==> config.mk <==
export PLATFORM = asap7
export DESIGN_NAME = uart_tx_arb_flat
export DESIGN_NICKNAME = d
export VERILOG_FILES = /design/src/rtl/uart_tx_arb_if.sv /design/src/rtl/uart_tx_arb.sv /design/src/flat_wrapper.sv
export SDC_FILE = /design/constraint.sdc
export NUM_CORES = 1
export LEC_CHECK = 0
export ABC_CLOCK_PERIOD_IN_PS = 380
export BUFFER_PORTS_ARGS = -buffer_cell BUFx2_ASAP7_75t_R
export CAP_MARGIN = 30
export CORE_MARGIN = 2
export CORE_UTILIZATION = 50
export CORNER = TC
export CTS_BUF_LIST = BUFx16f_ASAP7_75t_R
export CTS_CLUSTER_SIZE = 10
export DETAILED_ROUTE_END_ITERATION = 7
export PLACE_DENSITY = 0.83
export SLEW_MARGIN = 20
export SYNTH_ARGS = -nofsm -noshare
export SYNTH_HDL_FRONTEND = slang
export SYNTH_SLANG_ARGS = --single-unit
==> constraint.sdc <==
# times in ps, capacitances in fF
create_clock -name clk -period 380 [get_ports clk]
set_input_delay 57 -clock clk [delete_from_list [all_inputs] [get_ports clk]]
set_output_delay 57 -clock clk [all_outputs]
set_load 5 [all_outputs]
==> src/rtl/uart_tx_arb_if.sv <==
// Requester-FIFO and uart-FIFO-read signal bundle for uart_tx_arb.
// slave = the arbiter, master = the FIFOs plus the uart that drive it.
interface uart_tx_arb_if #(
  parameter int NREQ = 4
);
  logic [NREQ*8-1:0] req_rd_data;
  logic [NREQ-1:0]   req_ne;
  logic [NREQ-1:0]   req_re;
  logic [7:0]        tx_fifo_rd_data;
  logic              tx_fifo_ne;
  logic              tx_fifo_re;

  modport slave (
    input  req_rd_data, req_ne, tx_fifo_re,
    output req_re, tx_fifo_rd_data, tx_fifo_ne
  );

  modport master (
    output req_rd_data, req_ne, tx_fifo_re,
    input  req_re, tx_fifo_rd_data, tx_fifo_ne
  );
endinterface

==> src/rtl/uart_tx_arb.sv <==
// Round-robin arbiter granting one FWFT tx FIFO per message to a shared uart.
// `UART_ARB_TAG_EN: each grant first sends an ASCII source tag (8'h30 + index).
module uart_tx_arb #(
  parameter int         NREQ      = 4,
  parameter logic [7:0] EOM       = 8'h0A,
  parameter int         MAX_BURST = 64,
  parameter int         TIMEOUT   = 4096
) (
  input  logic            clk,
  input  logic            reset_l,
  uart_tx_arb_if.slave    bus,
  output logic [NREQ-1:0] grant,
  output logic            busy
);
  // state | meaning
  // IDLE  | no grant, arbitrate among non-empty requesters
  // GRANT | granted FIFO drives the uart until EOM, burst cap or timeout
  // TAG   | (tag build) source tag byte offered before the message
  localparam int IW = (NREQ > 1) ? $clog2(NREQ) : 1;

`ifdef UART_ARB_TAG_EN
  typedef enum logic [1:0] {IDLE, GRANT, TAG} state_t;
`else
  typedef enum logic [1:0] {IDLE, GRANT} state_t;
`endif

  state_t          state_q, state_d;
  logic [NREQ-1:0] grant_q, grant_d;
  logic [IW-1:0]   gidx_q, gidx_d;
  logic [IW-1:0]   rr_q, rr_d;
  logic [7:0]      burst_q, burst_d;
  logic [15:0]     tmo_q, tmo_d;

  logic [IW-1:0]   win, cand;
  logic            found;
  logic [7:0]      head;
  logic            head_ne;
  logic            pop;
  logic            rel;

  // First non-empty requester at or after the rotation pointer, with wrap.
  always_comb begin
    win   = '0;
    cand  = '0;
    found = 1'b0;
    for (int k = 0; k < NREQ; k++) begin
      cand = IW'((int'(rr_q) + k) % NREQ);
      if (!found && bus.req_ne[cand]) begin
        found = 1'b1;
        win   = cand;
      end
    end
  end

  always_comb begin
    head    = '0;
    head_ne = 1'b0;
    for (int i = 0; i < NREQ; i++) begin
      if (gidx_q == IW'(i)) begin
        head    = bus.req_rd_data[8*i +: 8];
        head_ne = bus.req_ne[i];
      end
    end
  end

  always_comb begin
    state_d             = state_q;
    grant_d             = grant_q;
    gidx_d              = gidx_q;
    rr_d                = rr_q;
    burst_d             = burst_q;
    tmo_d               = tmo_q;
    bus.tx_fifo_ne      = 1'b0;
    bus.tx_fifo_rd_data = '0;
    bus.req_re          = '0;
    pop                 = 1'b0;
    rel                 = 1'b0;
    unique case (state_q)
      IDLE: begin
        if (found) begin
          for (int i = 0; i < NREQ; i++) grant_d[i] = (win == IW'(i));
          gidx_d  = win;
          rr_d    = (int'(win) == NREQ - 1) ? '0 : win + 1'b1;
          burst_d = '0;
          tmo_d   = '0;
`ifdef UART_ARB_TAG_EN
          state_d = TAG;
`else
          state_d = GRANT;
`endif
        end
      end
`ifdef UART_ARB_TAG_EN
      TAG: begin
        bus.tx_fifo_ne      = 1'b1;
        bus.tx_fifo_rd_data = 8'h30 + 8'(gidx_q);
        if (bus.tx_fifo_re) state_d = GRANT;
      end
`endif
      GRANT: begin
        bus.tx_fifo_ne      = head_ne;
        bus.tx_fifo_rd_data = head;
        pop                 = bus.tx_fifo_re & head_ne;
        bus.req_re          = grant_q & {NREQ{pop}};
        // A pop wins over the empty-timeout in the same cycle.
        if (pop) begin
          burst_d = burst_q + 8'd1;
          tmo_d   = '0;
          rel     = (head == EOM) || (burst_d == 8'(MAX_BURST));
        end else if (!head_ne) begin
          if (tmo_q != 16'hFFFF) tmo_d = tmo_q + 16'd1;
          rel = (tmo_d == 16'(TIMEOUT));
        end
        if (rel) begin
          state_d = IDLE;
          grant_d = '0;
        end
      end
      default: begin
        state_d = IDLE;
        grant_d = '0;
      end
    endcase
  end

  always_ff @(posedge clk or negedge reset_l) begin
    if (!reset_l) begin
      state_q <= IDLE;
      grant_q <= '0;
      gidx_q  <= '0;
      rr_q    <= '0;
      burst_q <= '0;
      tmo_q   <= '0;
    end else begin
      state_q <= state_d;
      grant_q <= grant_d;
      gidx_q  <= gidx_d;
      rr_q    <= rr_d;
      burst_q <= burst_d;
      tmo_q   <= tmo_d;
    end
  end

  assign grant = grant_q;
  assign busy  = (state_q != IDLE);
endmodule

==> src/flat_wrapper.sv <==
// flat-port wrapper written by rule: the top's interface ports become plain ports
module uart_tx_arb_flat 
#(
  parameter int         NREQ      = 4,
  parameter logic [7:0] EOM       = 8'h0A,
  parameter int         MAX_BURST = 64,
  parameter int         TIMEOUT   = 4096
)
  (clk, reset_l, grant, busy, bus_req_rd_data, bus_req_ne, bus_tx_fifo_re, bus_req_re, bus_tx_fifo_rd_data, bus_tx_fifo_ne);
  uart_tx_arb_if #(.NREQ(NREQ)) bus_i ();
  input  logic clk;
  input  logic reset_l;
  output logic [NREQ-1:0] grant;
  output logic busy;
  input wire logic [$bits(bus_i.req_rd_data)-1:0] bus_req_rd_data;
  input wire logic [$bits(bus_i.req_ne)-1:0] bus_req_ne;
  input wire logic [$bits(bus_i.tx_fifo_re)-1:0] bus_tx_fifo_re;
  output wire logic [$bits(bus_i.req_re)-1:0] bus_req_re;
  output wire logic [$bits(bus_i.tx_fifo_rd_data)-1:0] bus_tx_fifo_rd_data;
  output wire logic [$bits(bus_i.tx_fifo_ne)-1:0] bus_tx_fifo_ne;
  assign bus_i.req_rd_data = bus_req_rd_data;
  assign bus_i.req_ne = bus_req_ne;
  assign bus_i.tx_fifo_re = bus_tx_fifo_re;
  assign bus_req_re = bus_i.req_re;
  assign bus_tx_fifo_rd_data = bus_i.tx_fifo_rd_data;
  assign bus_tx_fifo_ne = bus_i.tx_fifo_ne;
  uart_tx_arb #(.NREQ(NREQ), .EOM(EOM), .MAX_BURST(MAX_BURST), .TIMEOUT(TIMEOUT)) u_core (.clk(clk), .reset_l(reset_l), .bus(bus_i), .grant(grant), .busy(busy));
endmodule
==> summary.md <==
| Metric | Value |
|---|---|
| Total grt overflow | 0 |
| Synth Area per Inst | 0.131 um2 |
| Syn Inst Count | 287 |
| Reg2reg end | u_core.grant[2] |
| Root Driver | BUFx16f |
| Pin count of the biggest net entering global routing | 34 |
| Utilization after layout | 65.9% |
| Chip height | 12.7 um |
| Sequential fraction of the synthesis area | 33.3% |
| Antenna cells | 0 |
| Top cell type's share of synthesized area | 33.3% |
| Number of remaining DRC errors | 0 |
| Adder-cell share of the synthesized area | 0% |
| GP Congestion | 0.580 |
| Final net count | 428 |
| Worst rel slew slack | 53.3% |
| Post-synthesis compound-gate area fraction | 31.0% |
| Fraction of layout cells with a size suffix above 1 | 38.2% |
| WP data arrival | 404 ps |
| Final Setup Violations | 0 |
| Async SR Flop Fraction | 100% |
| CTS tree | built |
| Setup slack, reg-to-reg | 9 ps |
| Main synth FF type | DFFASRHQNx1 |
| DRT iter0 DRCs | 46 |
| Slew Viols, Final | 0 |
| Leak | 36.5 nW |
| XOR/XNOR Fraction of Synth Area | 3.85% |
| Hold-fix buffers, CTS | 0 |
| Clock sink count | 33 |
| Crit Path Max Fanout | 5 |
| Vias in the first global route | 2805 |
| Final hold violation count | 0 |
| Core area | 71.9 um2 |
| Cell Area, Synth | 37.5 um2 |
| Worst Clk Skew | 2.77 ps |
| Crit Path Class | reg2reg |
| Fill cell count | 360 |
| Largest family of logic cells by synthesized area | compound AO/OA/AOI/OAI gates |
| DR pass1 iterations | 3 |
| Synth top cells by count | INVx1 (38), DFFASRHQNx1 (33), NAND2x1 (20), AO21x1 (19), NOR2x1 (19) |
| Worst r2r src | u_core.tmo_q[3] |
| VDD IR-drop max | 3.31 mV |
| Power Density | 14000 nW/um2 |
| Clock Latency Late Sink | 41 ps |
| Post-synthesis simple-gate area fraction | 23.7% |
| Fin crit share | 97.6% |
| CP required | 413 ps |
| CTS max path bufs | 2 |
| Die width | 12.7 um |
| Hpwl dp | 662 um |
| Achievable Freq | 2700 MHz |
| Hold crit path type | in2async |
| Port Buffers | 56 |
| CP Capture Type | flip-flop |
| Layout area overhead | 26.1% |
| H-tree levels | 2 |
| Via density | 6.45 |
| Most numerous cell in the Yosys netlist | INVx1 |
| Leading area contributor after synthesis | DFFASRHQNx1 |
| Clk slew on worst S/H paths | 10 ps |
| Top cells by area, synth | DFFASRHQNx1 (33%), OAI21x1 (5.0%), NAND2x1 (4.7%) |
| Routed len/inst | 1.84 um |
| Row count | 31 |
| Setup TNS | 0 ps |
| Tot GR Track Use | 6.46% |
| Minimum clock period | 371 ps |
| Initial Util | 52.2% |
| Die area | 160 um2 |
| Max-Cap Viols | 0 |
| Worst reg-to-reg path cell count | 7 |
| Yosys warning count | 1 |
| Detail Route Antenna Nets | 0 |
| Post-Route WL | 833 um |
| Slew @ Worst Pin | 149 ps |
| First-pass GRT wire length | 1.38 mm |
| Io pins | 57 |
| Flops & latches, synth | 33 |
| Status | completed |
| Vias post-DR | 2915 |
| Num CTS Buffers | 5 |
| RSZ-0062 raised after global routing | no |
| Post-CTS Resized | 0 |
| Postcts setup bufs | 0 |
| Worst Setup Start Kind | flip-flop |
| Unique masters post-synth | 37 |
## worst max-delay path by stage
stage | slack, ps | startpoint | end | cells after the start
floorplan | 6 | u_core.tmo_q[3] | u_core.grant[2] | 6
global placement | 16 | u_core.tmo_q[4] | u_core.grant[2] | 6
detailed placement | 13 | u_core.tmo_q[4] | u_core.grant[2] | 6
CTS | 12 | u_core.tmo_q[4] | u_core.grant[2] | 6
global route | 2 | u_core.tmo_q[3] | u_core.grant[2] | 6
finish | 9 | u_core.tmo_q[3] | u_core.grant[2] | 7
## registers in the layout (all words and copies together) (netlist names)
| register | cells |
|---|---|
| u_core.state_q | 1 |
| u_core.grant | 4 |
| u_core.rr_q | 2 |
| u_core.gidx_q | 2 |
| u_core.tmo_q | 16 |
| u_core.burst_q | 8 |
## critical path: stages (launching register included)
cell and delay, ps:
DFFASRHQNx1 59, OR5x1 61, BUFx3 31, NOR3x1 22
XNOR2x2 40, OR4x1 38, OR5x1 63, AO33x2 50
## metal layers
metal	vias to the layer above	GRT usage [%]	wire (um)
M1	1173	-	-
M2	1560	12.3	275
M3	157	12.7	400
M4	25	4.44	125
M5	0	2.25	32
M6	0	0	0
M7	-	0	0
## layout by cell type, fill, tap and decap left out, drive strengths merged, types with 2 or more instances in the layout
cell       synthesis  routed
AND2              12      12
AND3               4       4
AO21              19      19
AO211              3       3
AO31               2       2
AO32               3       3
AOI21              9       9
BUF               15      83
DFFASRHQN         33      33
INV               39      42
NAND2             20      20
NAND3              2       2
NOR2              19      19
OA21              10      10
OA211             12      12
OA22               2       2
OA221              2       2
OAI21             16      16
OAI22             12      12
OR2                8       8
OR3               16      16
OR4                8       8
OR5                4       4
TIEHI              1      33
XNOR2              4       4
XOR2               5       5
## where the power goes
group | switching, W | internal [W] | total (W)
clock | 0.0000471 | 0.0000933 | 0.000140
combinational | 0.000235 | 0.000164 | 0.000399
sequential | 0.0000209 | 0.000103 | 0.000124
## metrics by stage
stage          worst slack (ps)  power [W]  instances  hold slack, ps  cell area, um2
2_1_floorplan              6.02   0.000453        319            35.8            38.9
4_1_cts                    11.7   0.000666        452            43.7            47.3
3_5_place_dp               12.6   0.000525        444            63.4            45.5
6_report                   9.17   0.000664        452            38.8            47.3
5_1_grt                    1.69   0.000690        452            41.1            47.3
3_3_place_gp               16.2   0.000520        444            63.9            45.5
## kinds of logic (layout without fill, tap and decap cells)
| kind of cell | count (synthesis) | after routing |
|---|---|---|
| AND/OR/NAND/NOR | 96 | 96 |
| AO/OA/AOI/OAI | 94 | 94 |
| flip-flops | 33 | 33 |
| XOR/XNOR | 9 | 9 |
| other | 1 | 33 |
| buffers and inverters | 54 | 125 |
## final cells by class
cell class                      instances  area, um2  share of cell area, %
Sequential cell                        33       12.5                   26.4
Tap cell                               62       1.81                   3.82
Clock buffer                            5       1.60                   3.39
Tie cell                               33       1.44                   3.05
Multi-Input combinational cell        199       22.0                   46.4
Inverter                               39       1.72                   3.64
Timing Repair Buffer                   78       6.07                   12.8
Clock inverter                          3      0.204                  0.431
Note: power is estimated with default switching activity, not from simulation.
